--- config.mk ---
export PLATFORM = asap7
export DESIGN_NAME = stack_op_sequencer
export DESIGN_NICKNAME = d
export VERILOG_FILES = /design/src/rtl/stack_op_sequencer.sv
export SDC_FILE = /design/constraint.sdc
export NUM_CORES = 1
export LEC_CHECK = 0
export ABC_CLOCK_PERIOD_IN_PS = 1050
export BUFFER_PORTS_ARGS = -buffer_cell BUFx2_ASAP7_75t_R
export CAP_MARGIN = 15
export CORE_MARGIN = 1
export CORE_UTILIZATION = 46
export CORNER = WC
export DETAILED_ROUTE_END_ITERATION = 6
export PLACE_DENSITY = 0.69
export SYNTH_ARGS = -nofsm -noshare
export SYNTH_HDL_FRONTEND = slang
export SYNTH_SLANG_ARGS = --single-unit
--- constraint.sdc ---
# times in ps, capacitances in fF
create_clock -name clock -period 1050 [get_ports clock]
set_input_delay 105 -clock clock [delete_from_list [all_inputs] [get_ports clock]]
set_output_delay 105 -clock clock [all_outputs]
set_load 2 [all_outputs]
--- src/rtl/stack_op_sequencer.sv ---
// Calculator command sequencer: fetches operands from the stack, runs one or
// two passes through the shared ALU, then writes the result back with a single
// stack command. Divide-by-zero and stack overflow latch a sticky error.
//
// state | meaning
// ------+-----------------------------------------------------------------
// IDLE  | ready for a command; operands are captured on accept
// ISSUE | issue a stack-only command, or launch the first ALU pass
// WAIT1 | first ALU pass running; CUBE chains a second pass from here
// WAIT2 | second ALU pass running (CUBE only)
// WRITE | write the ALU result back (POP_WRITE or WRITE_TOP)
// ERROR | sticky fault; leaves only through reset, stack untouched
module stack_op_sequencer #(
  parameter int WIDTH = 32,
  parameter int DEPTH = 8,
  parameter int CNT_W = 4
) (
  input  logic             clock,
  input  logic             reset,
  input  logic             cmd_valid,
  input  logic [3:0]       cmd_op,
  output logic             cmd_ready,
  input  logic [WIDTH-1:0] stk_top,
  input  logic [WIDTH-1:0] stk_next,
  input  logic [CNT_W-1:0] stk_count,
  output logic [2:0]       stk_cmd,
  output logic [WIDTH-1:0] stk_wdata,
  output logic             alu_start,
  output logic [1:0]       alu_op,
  output logic [WIDTH-1:0] alu_a,
  output logic [WIDTH-1:0] alu_b,
  input  logic             alu_done,
  input  logic [WIDTH-1:0] alu_result,
  output logic             busy,
  output logic             error
);

  localparam logic [3:0] OP_NOP   = 4'd0;
  localparam logic [3:0] OP_PUSH  = 4'd1;
  localparam logic [3:0] OP_POP   = 4'd2;
  localparam logic [3:0] OP_SWAP  = 4'd3;
  localparam logic [3:0] OP_ADD   = 4'd4;
  localparam logic [3:0] OP_SUB   = 4'd5;
  localparam logic [3:0] OP_MUL   = 4'd6;
  localparam logic [3:0] OP_DIV   = 4'd7;
  localparam logic [3:0] OP_NEG   = 4'd8;
  localparam logic [3:0] OP_INC   = 4'd9;
  localparam logic [3:0] OP_DEC   = 4'd10;
  localparam logic [3:0] OP_SQR   = 4'd11;
  localparam logic [3:0] OP_CUBE  = 4'd12;
  localparam logic [3:0] OP_CLEAR = 4'd13;

  localparam logic [2:0] STK_NONE      = 3'd0;
  localparam logic [2:0] STK_PUSH0     = 3'd1;
  localparam logic [2:0] STK_POP       = 3'd2;
  localparam logic [2:0] STK_SWAP      = 3'd3;
  localparam logic [2:0] STK_WRITE_TOP = 3'd4;
  localparam logic [2:0] STK_POP_WRITE = 3'd5;

  localparam logic [1:0] ALU_ADD = 2'd0;
  localparam logic [1:0] ALU_SUB = 2'd1;
  localparam logic [1:0] ALU_MUL = 2'd2;
  localparam logic [1:0] ALU_DIV = 2'd3;

  localparam logic [CNT_W-1:0] DEPTH_C = CNT_W'(DEPTH);
  localparam logic [CNT_W-1:0] ONE_C   = CNT_W'(1);
  localparam logic [WIDTH-1:0] ONE_W   = WIDTH'(1);
  localparam logic [WIDTH-1:0] ZERO_W  = '0;

  typedef enum logic [2:0] {
    IDLE  = 3'd0,
    ISSUE = 3'd1,
    WAIT1 = 3'd2,
    WAIT2 = 3'd3,
    WRITE = 3'd4,
    ERROR = 3'd5
  } state_t;

  state_t           state;
  logic [3:0]       op_q;
  logic [WIDTH-1:0] top_q;
  logic [WIDTH-1:0] next_q;
  logic [CNT_W-1:0] count_q;
  logic [WIDTH-1:0] result_q;

  logic [WIDTH-1:0] issue_a;
  logic [WIDTH-1:0] issue_b;
  logic [1:0]       issue_op;
  logic             is_binary;
  logic             cmd_known;

  // Codes 14/15 fall outside the command set and are dropped like NOP.
  assign cmd_known = (cmd_op != OP_NOP) && (cmd_op <= OP_CLEAR);

  // Binary ops consume two stack elements and collapse them with POP_WRITE.
  assign is_binary = (op_q >= OP_ADD) && (op_q <= OP_DIV);

  assign busy = ~cmd_ready;

  // First-pass ALU operand and opcode mapping for the latched command.
  always_comb begin
    issue_a  = top_q;
    issue_b  = top_q;
    issue_op = ALU_ADD;
    case (op_q)
      OP_ADD: begin
        issue_a  = next_q;
        issue_b  = top_q;
        issue_op = ALU_ADD;
      end
      OP_SUB: begin
        issue_a  = next_q;
        issue_b  = top_q;
        issue_op = ALU_SUB;
      end
      OP_MUL: begin
        issue_a  = next_q;
        issue_b  = top_q;
        issue_op = ALU_MUL;
      end
      OP_DIV: begin
        issue_a  = next_q;
        issue_b  = top_q;
        issue_op = ALU_DIV;
      end
      OP_NEG: begin
        issue_a  = ZERO_W;
        issue_b  = top_q;
        issue_op = ALU_SUB;
      end
      OP_INC: begin
        issue_a  = top_q;
        issue_b  = ONE_W;
        issue_op = ALU_ADD;
      end
      OP_DEC: begin
        issue_a  = top_q;
        issue_b  = ONE_W;
        issue_op = ALU_SUB;
      end
      OP_SQR, OP_CUBE: begin
        issue_a  = top_q;
        issue_b  = top_q;
        issue_op = ALU_MUL;
      end
      default: begin
        issue_a  = top_q;
        issue_b  = top_q;
        issue_op = ALU_ADD;
      end
    endcase
  end

  // Sequencer FSM; every output is registered and the pulses self-clear.
  always_ff @(posedge clock or negedge reset) begin
    if (!reset) begin
      state     <= IDLE;
      cmd_ready <= 1'b1;
      error     <= 1'b0;
      stk_cmd   <= STK_NONE;
      stk_wdata <= '0;
      alu_start <= 1'b0;
      alu_op    <= ALU_ADD;
      alu_a     <= '0;
      alu_b     <= '0;
      op_q      <= OP_NOP;
      top_q     <= '0;
      next_q    <= '0;
      count_q   <= ONE_C;
      result_q  <= '0;
    end else begin
      stk_cmd   <= STK_NONE;
      alu_start <= 1'b0;
      case (state)
        IDLE: begin
          cmd_ready <= 1'b1;
          if (cmd_valid) begin
            op_q    <= cmd_op;
            top_q   <= stk_top;
            next_q  <= stk_next;
            count_q <= stk_count;
            if (cmd_known) begin
              state     <= ISSUE;
              cmd_ready <= 1'b0;
            end
          end
        end

        ISSUE: begin
          case (op_q)
            OP_PUSH: begin
              if (count_q < DEPTH_C) begin
                stk_cmd   <= STK_PUSH0;
                state     <= IDLE;
                cmd_ready <= 1'b1;
              end else begin
                state <= ERROR;
                error <= 1'b1;
              end
            end
            OP_POP: begin
              // Popping the last element would empty the stack; zero it instead.
              if (count_q > ONE_C) begin
                stk_cmd <= STK_POP;
              end else begin
                stk_cmd   <= STK_WRITE_TOP;
                stk_wdata <= '0;
              end
              state     <= IDLE;
              cmd_ready <= 1'b1;
            end
            OP_SWAP: begin
              if (count_q > ONE_C) begin
                stk_cmd <= STK_SWAP;
              end
              state     <= IDLE;
              cmd_ready <= 1'b1;
            end
            OP_CLEAR: begin
              stk_cmd   <= STK_WRITE_TOP;
              stk_wdata <= '0;
              state     <= IDLE;
              cmd_ready <= 1'b1;
            end
            OP_DIV: begin
              if (top_q == ZERO_W) begin
                state <= ERROR;
                error <= 1'b1;
              end else begin
                alu_start <= 1'b1;
                alu_a     <= issue_a;
                alu_b     <= issue_b;
                alu_op    <= issue_op;
                state     <= WAIT1;
              end
            end
            OP_ADD, OP_SUB, OP_MUL, OP_NEG, OP_INC, OP_DEC, OP_SQR, OP_CUBE: begin
              alu_start <= 1'b1;
              alu_a     <= issue_a;
              alu_b     <= issue_b;
              alu_op    <= issue_op;
              state     <= WAIT1;
            end
            default: begin
              state     <= IDLE;
              cmd_ready <= 1'b1;
            end
          endcase
        end

        WAIT1: begin
          if (alu_done) begin
            if (op_q == OP_CUBE) begin
              // Square is back; multiply by the original top once more.
              alu_start <= 1'b1;
              alu_a     <= alu_result;
              alu_b     <= top_q;
              alu_op    <= ALU_MUL;
              state     <= WAIT2;
            end else begin
              result_q <= alu_result;
              state    <= WRITE;
            end
          end
        end

        WAIT2: begin
          if (alu_done) begin
            result_q <= alu_result;
            state    <= WRITE;
          end
        end

        WRITE: begin
          stk_cmd   <= is_binary ? STK_POP_WRITE : STK_WRITE_TOP;
          stk_wdata <= result_q;
          state     <= IDLE;
          cmd_ready <= 1'b1;
        end

        ERROR: begin
          error     <= 1'b1;
          cmd_ready <= 1'b0;
        end

        default: begin
          state     <= IDLE;
          cmd_ready <= 1'b1;
        end
      endcase
    end
  end

endmodule

==> flow_summary.ini, run 1 <==
[layout]
syn_to_final_growth_pct = 27.7
drive_gt1_frac = 0.294
layoutNonFillerInstCount = 1584
n_antenna_cell = 0
layout.nets = 1547
utilization = 0.600
fillCellCount = 1574
final_common_cell = BUFx2
final_cell_mix = BUFx2, DFFASRHQNx1, TIEHIx1, INVx1, AO21x1

[critical_path]
required_ps = 1175
cp.arrival_ps = 816
path_class = reg2reg
cp_max_fo = 46
cp_slowest_cell = DFFASRHQNx1
cp-start-kind = register
rrSetupSlack_ps = 358
path_delay_family = buffers and inverters
end_kind = register
reg2regPathDepth = 7
worst-path-buf-inv = 3
crit-reg2reg-capture = alu_b[9]$_DFFE_PN0P_
r2r_start = op_q[2]$_DFFE_PN0P_
critical_path.max_stage_delay_ps = 153
cp-startpoint = op_q[2]$_DFFE_PN0P_
crit_path_cell_trace = INVx1 -> AND2x2 -> AND3x1 -> AOI21x1 -> INVx3 -> BUFx2 -> OAI21x1

[synthesis]
synth_cells = 939
synthSimpleGateAreaFrac = 0.122
synth.cell_area_sq_um = 142
synth_comb_area_leader = compound AO/OA/AOI/OAI gates
ys_ff_latch = 210
synth_area_leaders = DFFASRHQNx1, AO21x1, NOR2x1
yosysSeqAreaShare = 0.561
synth_top_area_frac = 0.561
synthAdderAreaFrac = 0
synth_compound_area_frac = 0.226
synthXorXnorAreaFrac = 0
avgSynthCellArea_sq_um = 0.151
ys_types = 33
yosys_warnings = 1
yosys.area.top_type = DFFASRHQNx1

[routing]
drc = 0
antenna_left = 0
vias = 10728
first_pass_iters = 4
wl_per_cell_um = 2.11
vias_per_cell = 6.77
wl_um = 3350
first_iter_violations = 317

[placed_design]
dpl.cell_count = 1434
dp_hpwl_um = 2290
place.gp.congestion = 0.579
io_buffer_count = 211

[power]
power_density_nw_per_um2 = 5420
p_total_mw = 0.982
peakVddDrop_mv = 1.30
power_leakage_nw = 1620

[timing]
clock_skew_ps = 11.5
rsz0062_at_grt = false
fin_setup_tns_ps = 0
hold_violations = 0
period_share = 0.659
holdWs_ps = 0.481
final-max-slew-violation-count = 0
setup_violations = 0
max_freq_ghz = 1.45
fin_crit_ps = 692
relSlewSlack = 0.174
tightestPinTransition_ps = 264

[cts]
holdBufCountCts = 104
cts_resized = 0
clock-sinks = 210
path_clk_slew_ps = 22
htreeDepth = 1
cts_buffers = 27
cts_tree = done
postCtsSetupBuffers = 0
cts_max_path_buffers = 3
clkLatencyLatePin_ps = 142
cts_root_buffer = BUFx4

[floorplanning]
fp.dieH_um = 19.6
die_area_sq_um = 383
boundaryPins = 213
placementRows = 64
start_util = 0.469
fp.coreArea_sq_um = 302
die-width_um = 19.6

[global_routing]
grt_pass1_wl_um = 5140
grt_pass1_vias = 9732
grt.overflow.total = 0
grt_max_degree = 101
grt_usage = 0.103

[flow_run]
maxCapViolCount = 0

[run_status]
status = completed

[worst_hold_path]
hp-class = in2async
[cells in the mapped netlist (all sizes together)]
library cell and count:
AOI22 3, AO211 1, OR3 37, OA211 33
NAND2 8, AO22 3, AND3 8, AO221 33
OR2 1, NAND3 1, AOI21 4, OAI21 32
INV 179, OAI22 32, OR4 4, AND5 2
AO32 1, OA21 7, AO21 144, OR5 2
AND4 12, NOR2 108, BUF 65, AND2 8
DFFASRHQN 210, TIEHI 1
[kinds of logic after synthesis]
family / count (synthesis)
buffers and inverters: 244
DFF: 210
AOI/OAI and AO/OA: 293
and+or+nand+nor: 191
other: 1
[worst max-delay path by stage]
stage,endpoint,slack [ps],cells after the start
6_report,alu_b[9]$_DFFE_PN0P_,358,7
3_3_place_gp,alu_b[31]$_DFFE_PN0P_,387,7
5_1_grt,alu_b[9]$_DFFE_PN0P_,329,7
3_5_place_dp,alu_b[9]$_DFFE_PN0P_,379,7
4_1_cts,alu_b[3]$_DFFE_PN0P_,368,7
2_1_floorplan,alu_a[20]$_DFFE_PN0P_,570,9
[final cells by class]
| class | instances | area (sq um) | area share |
|---|---|---|---|
| inverter | 179 | 7.87 | 0.0434 |
| tie | 210 | 9.19 | 0.0507 |
| timing repair buffer | 327 | 24.1 | 0.133 |
| multi-input combinational | 484 | 49.3 | 0.272 |
| tap | 128 | 3.73 | 0.0206 |
| sequential | 210 | 79.6 | 0.439 |
| clock inverter | 1 | 0.117 | 0.000643 |
| clock buffer | 45 | 7.33 | 0.0405 |
[through the flow]
step | cell area, sq um | worst slack (ps)
after floorplan | 151 | 570
after global placement | 166 | 387
after detailed placement | 166 | 379
after CTS | 181 | 368
after global routing | 181 | 329
final | 181 | 358
[registers in the layout (all words and copies together) (netlist names), 4 cells and up]
register	flops
result_q	32
op_q	4
next_q	32
alu_a	32
top_q	32
alu_b	32
stk_wdata	32
[worst reg2reg max path, stage by stage, from the launching register on]
cell and delay (ps):
DFFASRHQNx1 153, INVx1 51, AND2x2 114, AND3x1 69, AOI21x1 24, INVx3 86, BUFx2 141, OAI21x1 38
[layer usage]
| metal | GRT usage | routed length [um] |
|---|---|---|
| M7 | 0 | 0 |
| M6 | 0 | 0 |
| M5 | 0.0367 | 189 |
| M4 | 0.0234 | 370 |
| M3 | 0.195 | 1530 |
| M2 | 0.256 | 1250 |
[power by group]
part	leakage [nW]	total, mW	internal, mW	switching [mW]
Sequential	480	0.390	0.310	0.0793
Combinational	997	0.422	0.202	0.218
Clock	139	0.170	0.104	0.0655
Power figures use the tool's default switching activity.
==> inputs of run 2 (changes only) <==
--- a/config.mk
+++ b/config.mk
@@ -5,7 +5,8 @@
 export SDC_FILE = /design/constraint.sdc
 export NUM_CORES = 1
 export LEC_CHECK = 0
-export ABC_CLOCK_PERIOD_IN_PS = 1050
+export ABC_AREA = 1
+export ABC_CLOCK_PERIOD_IN_PS = 690
 export BUFFER_PORTS_ARGS = -buffer_cell BUFx2_ASAP7_75t_R
 export CAP_MARGIN = 15
 export CORE_MARGIN = 1
==> constraint.sdc (replaced) <==
# times in ps, capacitances in fF
create_clock -name clock -period 690 [get_ports clock]
set_input_delay 69 -clock clock [delete_from_list [all_inputs] [get_ports clock]]
set_output_delay 69 -clock clock [all_outputs]
set_load 2 [all_outputs]
==> flow_summary.ini, run 2 <==
[run_status]
status = completed

[timing]
tightestPinTransition_ps = 264
fin_setup_tns_ps = 0
final-max-slew-violation-count = 0
period_share = 0.911
hold_violations = 0
setup_violations = 0
rsz0062_at_grt = false
clock_skew_ps = 11.4
finalWorstSetupSlack_ps = 61.4
max_freq_ghz = 1.59
fin_crit_ps = 629
relSlewSlack = 0.175

[placed_design]
place_ws_ps = 70.2
place.gp.congestion = 0.561
dp_hpwl_um = 2760
dpl.cell_count = 1672
io_buffer_count = 211

[floorplanning]
boundaryPins = 213
start_util = 0.467
fp.dieH_um = 21.1
die_area_sq_um = 446
placementRows = 70
die-width_um = 21.1
fp.coreArea_sq_um = 360

[layout]
final_cell_mix = BUFx2, INVx1, DFFASRHQNx1, TIEHIx1, NOR2x1
drive_gt1_frac = 0.353
syn_to_final_growth_pct = 29.2
layout.nets = 1913
n_antenna_cell = 0
layoutNonFillerInstCount = 1964
final_common_cell = BUFx2

[critical_path]
rrSetupSlack_ps = 61
crit-reg2reg-capture = alu_a[26]$_DFFE_PN0P_
r2r_start = state[2]$_DFFE_PN0P_
reg2regPathDepth = 8
required_ps = 797
cp_max_fo = 33
path_class = reg2reg
cp.arrival_ps = 736
cp-start-kind = register
end_kind = register
cp-startpoint = state[2]$_DFFE_PN0P_

[synthesis]
async_reset_ff_frac = 1.00
avgSynthCellArea_sq_um = 0.144
synth_flop_cell = DFFASRHQNx1
synth_top_area_frac = 0.473
synth.cell_area_sq_um = 168
ys_ff_latch = 210
yosysMostFrequentCell = INVx1
yosysSeqAreaShare = 0.473
yosys_warnings = 1
ys_top_cells_by_count = INVx1, DFFASRHQNx1, NOR2x1
synth_cells = 1167
synth_area_leaders = DFFASRHQNx1, NOR2x1, AOI211x1
yosys.area.top_type = DFFASRHQNx1
ys_types = 32

[routing]
first_iter_violations = 258
vias_per_cell = 6.59
antenna_left = 0
wl_um = 4080
vias = 12934
wl_per_cell_um = 2.08
first_pass_iters = 4
drc = 0

[power]
power_leakage_nw = 1980
swShare = 0.418
combPwrFrac = 0.544
power.switching_mw = 0.744
p_seq_frac = 0.312
intPower_mw = 1.03
peakVddDrop_mv = 5.01
clockPowerShare = 0.144
power_density_nw_per_um2 = 8180

[cts]
cts_buffers = 27
cts_root_buffer = BUFx4
cts_tree = done
path_clk_slew_ps = 23
clkLatencyLatePin_ps = 146
cts_max_path_buffers = 3
htreeDepth = 1
clock-sinks = 210

[worst_hold_path]
hp-start = stk_next[2]
hp-class = in2reg
holdPathStages = 4
min_to = next_q[2]$_DFFE_PN0P_

[global_routing]
grt_pass1_wl_um = 6100
grt_usage = 0.106
grt_pass1_vias = 11344
grt_max_degree = 74
grt.overflow.total = 0

[flow_run]
maxCapViolCount = 0
==> run 2: cells by family after synthesis <==
group,after synthesis,synth area share
buffers and inverters,301,0.102
AND/OR/NAND/NOR,304,0.172
flip-flops,210,0.473
other,1,0.000260
AO/OA/AOI/OAI,351,0.252
==> run 2: cell type report <==
cell class              instances  area (sq um)
clock buffers                  46          7.13
clock inverters                 2         0.146
fillers                      1880           143
inverters                     221          9.84
multi-input cells             655          71.3
flip-flops and latches        210          79.6
well taps                     140          4.08
tie cells                     210          9.19
repair buffers                480          36.0
==> run 2: what timing repair did <==
action                                 4_1_cts  5_1_grt
setup buffers                                0        0
hold buffers                               191       53
endpoints found under the hold margin      196       54
==> run 2: critical path: stages, from the launching register on <==
cell,delay (ps)
DFFASRHQNx1,111
INVx2,35
NOR2x2,29
NAND2x2,28
BUFx2,117
INVx3,139
AOI22x1,53
AOI211x1,37
NOR2x2,21
==> run 2: power by group through the flow <==
stage | Combinational (mW) | Clock (mW) | Sequential, mW
final | 0.967 | 0.257 | 0.555
after global routing | 1.02 | 0.270 | 0.562
after CTS | 0.962 | 0.258 | 0.555
after detailed placement | 0.934 | 0 | 0.561
after global placement | 0.927 | 0 | 0.559
after floorplan | 0.793 | 0 | 0.549
==> run 2: layer usage <==
layer	vias to the layer above	global-route usage	wire, um
M1	4786	-	-
M2	7141	0.261	1580
M3	837	0.204	1940
M4	170	0.0254	411
M5	0	0.0300	153
M6	0	0	0
M7	-	0	0
==> run 2: worst max-delay path by stage <==
| stage | endpoint | slack [ps] | cells past startpoint |
|---|---|---|---|
| after floorplan | alu_a[0]$_DFFE_PN0P_ | 209 | 11 |
| after global placement | alu_a[26]$_DFFE_PN0P_ | 77 | 8 |
| after detailed placement | alu_a[26]$_DFFE_PN0P_ | 70 | 8 |
| after CTS | alu_a[26]$_DFFE_PN0P_ | 61 | 8 |
| after global routing | alu_a[21]$_DFFE_PN0P_ | 32 | 8 |
| final | alu_a[26]$_DFFE_PN0P_ | 61 | 8 |
==> run 2: stage by stage <==
stage	util	hold WS (ps)	power [mW]	area [sq um]
finish	0.603	8.84	1.78	217
global route	0.603	-0.817	1.85	217
CTS	0.592	0.152	1.77	213
detailed placement	0.533	86.3	1.50	192
global placement	0.533	82.9	1.49	192
floorplan	-	26.2	1.34	177
==> inputs of run 3 (changes only) <==
--- a/config.mk
+++ b/config.mk
@@ -13,6 +13,7 @@
 export CORE_UTILIZATION = 46
 export CORNER = WC
 export DETAILED_ROUTE_END_ITERATION = 6
+export MAX_ROUTING_LAYER = M5
 export PLACE_DENSITY = 0.69
 export SYNTH_ARGS = -nofsm -noshare
 export SYNTH_HDL_FRONTEND = slang
==> flow_summary.ini, run 3 (same netlist as run 2, synthesis figures left out) <==
[floorplanning]
start_util = 0.467
placementRows = 70
fp.coreArea_sq_um = 360
die-width_um = 21.1
boundaryPins = 213
fp.dieH_um = 21.1
die_area_sq_um = 446

[critical_path]
path_class = reg2reg
cp_max_fo = 67
rrSetupSlack_ps = 96
cp-startpoint = state[0]$_DFFE_PN0P_
r2r_start = state[0]$_DFFE_PN0P_
required_ps = 798
cp-start-kind = register
crit-reg2reg-capture = alu_b[13]$_DFFE_PN0P_
reg2regPathDepth = 7
end_kind = register
cp.arrival_ps = 702

[layout]
layout.nets = 1907
syn_to_final_growth_pct = 28.5
final_cell_mix = BUFx2, INVx1, DFFASRHQNx1, TIEHIx1, NOR2x1
layoutNonFillerInstCount = 1954
n_antenna_cell = 0
drive_gt1_frac = 0.349
final_common_cell = BUFx2

[timing]
finalWorstSetupSlack_ps = 95.9
fin_crit_ps = 594
rsz0062_at_grt = false
hold_violations = 0
clock_skew_ps = 13.0
holdWs_ps = 5.12
fin_setup_tns_ps = 0
tightestPinTransition_ps = 251
relSlewSlack = 0.215
setup_violations = 0
max_freq_ghz = 1.68
final-max-slew-violation-count = 0
period_share = 0.861

[global_routing]
grt_pass1_vias = 11414
grt.overflow.total = 0
grt_pass1_wl_um = 6090
grt_usage = 0.137
grt_max_degree = 83

[power]
power_leakage_nw = 1960
power_density_nw_per_um2 = 8100
peakVddDrop_mv = 3.83

[cts]
clock-sinks = 210
cts_buffers = 27
clkLatencyLatePin_ps = 148
htreeDepth = 1
path_clk_slew_ps = 24
cts_root_buffer = BUFx4
cts_max_path_buffers = 3
holdBufCountCts = 193
cts_tree = done
postCtsSetupBuffers = 0

[run_status]
status = completed

[routing]
route.m3.wl_um = 1880
first_iter_violations = 228
wl_per_cell_um = 2.04
wl_um = 3980
vias = 12633
drc = 0
m4_length_um = 396
wl_m2_um = 1560
vias_per_cell = 6.47
first_pass_iters = 4
antenna_left = 0

[flow_run]
maxCapViolCount = 0

[worst_hold_path]
holdPathStages = 3
hp-class = in2reg
min_to = next_q[30]$_DFFE_PN0P_
hp-start = cmd_valid

[placed_design]
io_buffer_count = 211
dpl.cell_count = 1670
place_ws_ps = 111
dp_hpwl_um = 2730
place.gp.congestion = 0.626
-- run 3: changes by cell type in the layout (fill, tap and decap cells not counted) --
cell	previous run	this run
BUFx2	469	464
BUFx5	6	4
BUFx6f	6	7
INVx3	4	3
BUFx8	33	32
BUFx10	4	1
INVx6	0	1
-- run 3: worst max path at each step --
| stage | end | slack (ps) |
|---|---|---|
| after floorplan | alu_a[0]$_DFFE_PN0P_ | 209 |
| after global placement | alu_b[17]$_DFFE_PN0P_ | 116 |
| after detailed placement | alu_b[17]$_DFFE_PN0P_ | 111 |
| after CTS | alu_b[14]$_DFFE_PN0P_ | 105 |
| after global routing | alu_b[16]$_DFFE_PN0P_ | 72 |
| final | alu_b[13]$_DFFE_PN0P_ | 96 |
-- run 3: final cells by class --
| class | instances | area (sq um) |
|---|---|---|
| Fill cell | 1939 | 144 |
| Sequential cell | 210 | 79.6 |
| Multi-Input combinational cell | 655 | 71.3 |
| Timing Repair Buffer | 474 | 35.5 |
| Inverter | 221 | 9.84 |
| Tie cell | 210 | 9.19 |
| Clock buffer | 42 | 6.34 |
| Tap cell | 140 | 4.08 |
| Clock inverter | 2 | 0.190 |
-- run 3: worst max-delay path, stage by stage, from the launching register on --
cell and delay (ps):
DFFASRHQNx1 117, INVx1 44, OR3x1 61, AO21x1 47, NAND3x1 41, BUFx5 126, AOI211x1 71, NOR2x2 21
-- run 3: power by group --
part | total [mW] | switching, mW | internal [mW]
sequential | 0.554 | 0.0738 | 0.480
combinational | 0.961 | 0.563 | 0.396
clock | 0.236 | 0.100 | 0.136
-- run 3: per-stage QoR --
stage	util	cell area (sq um)	power, mW
2_1_floorplan	-	177	1.34
3_3_place_gp	0.533	192	1.48
3_5_place_dp	0.533	192	1.49
4_1_cts	0.590	213	1.75
5_1_grt	0.600	216	1.82
6_report	0.600	216	1.75
-- run 3: routing by layer --
layer / up-vias / track usage / part of all wire
M1: 4770 / - / -
M2: 6908 / 0.256 / 0.39
M5: 0 / 0.0282 / 0.038
M3: 795 / 0.207 / 0.47
M4: 160 / 0.0256 / 0.099
M6: 0 / - / 0
M7: - / - / 0
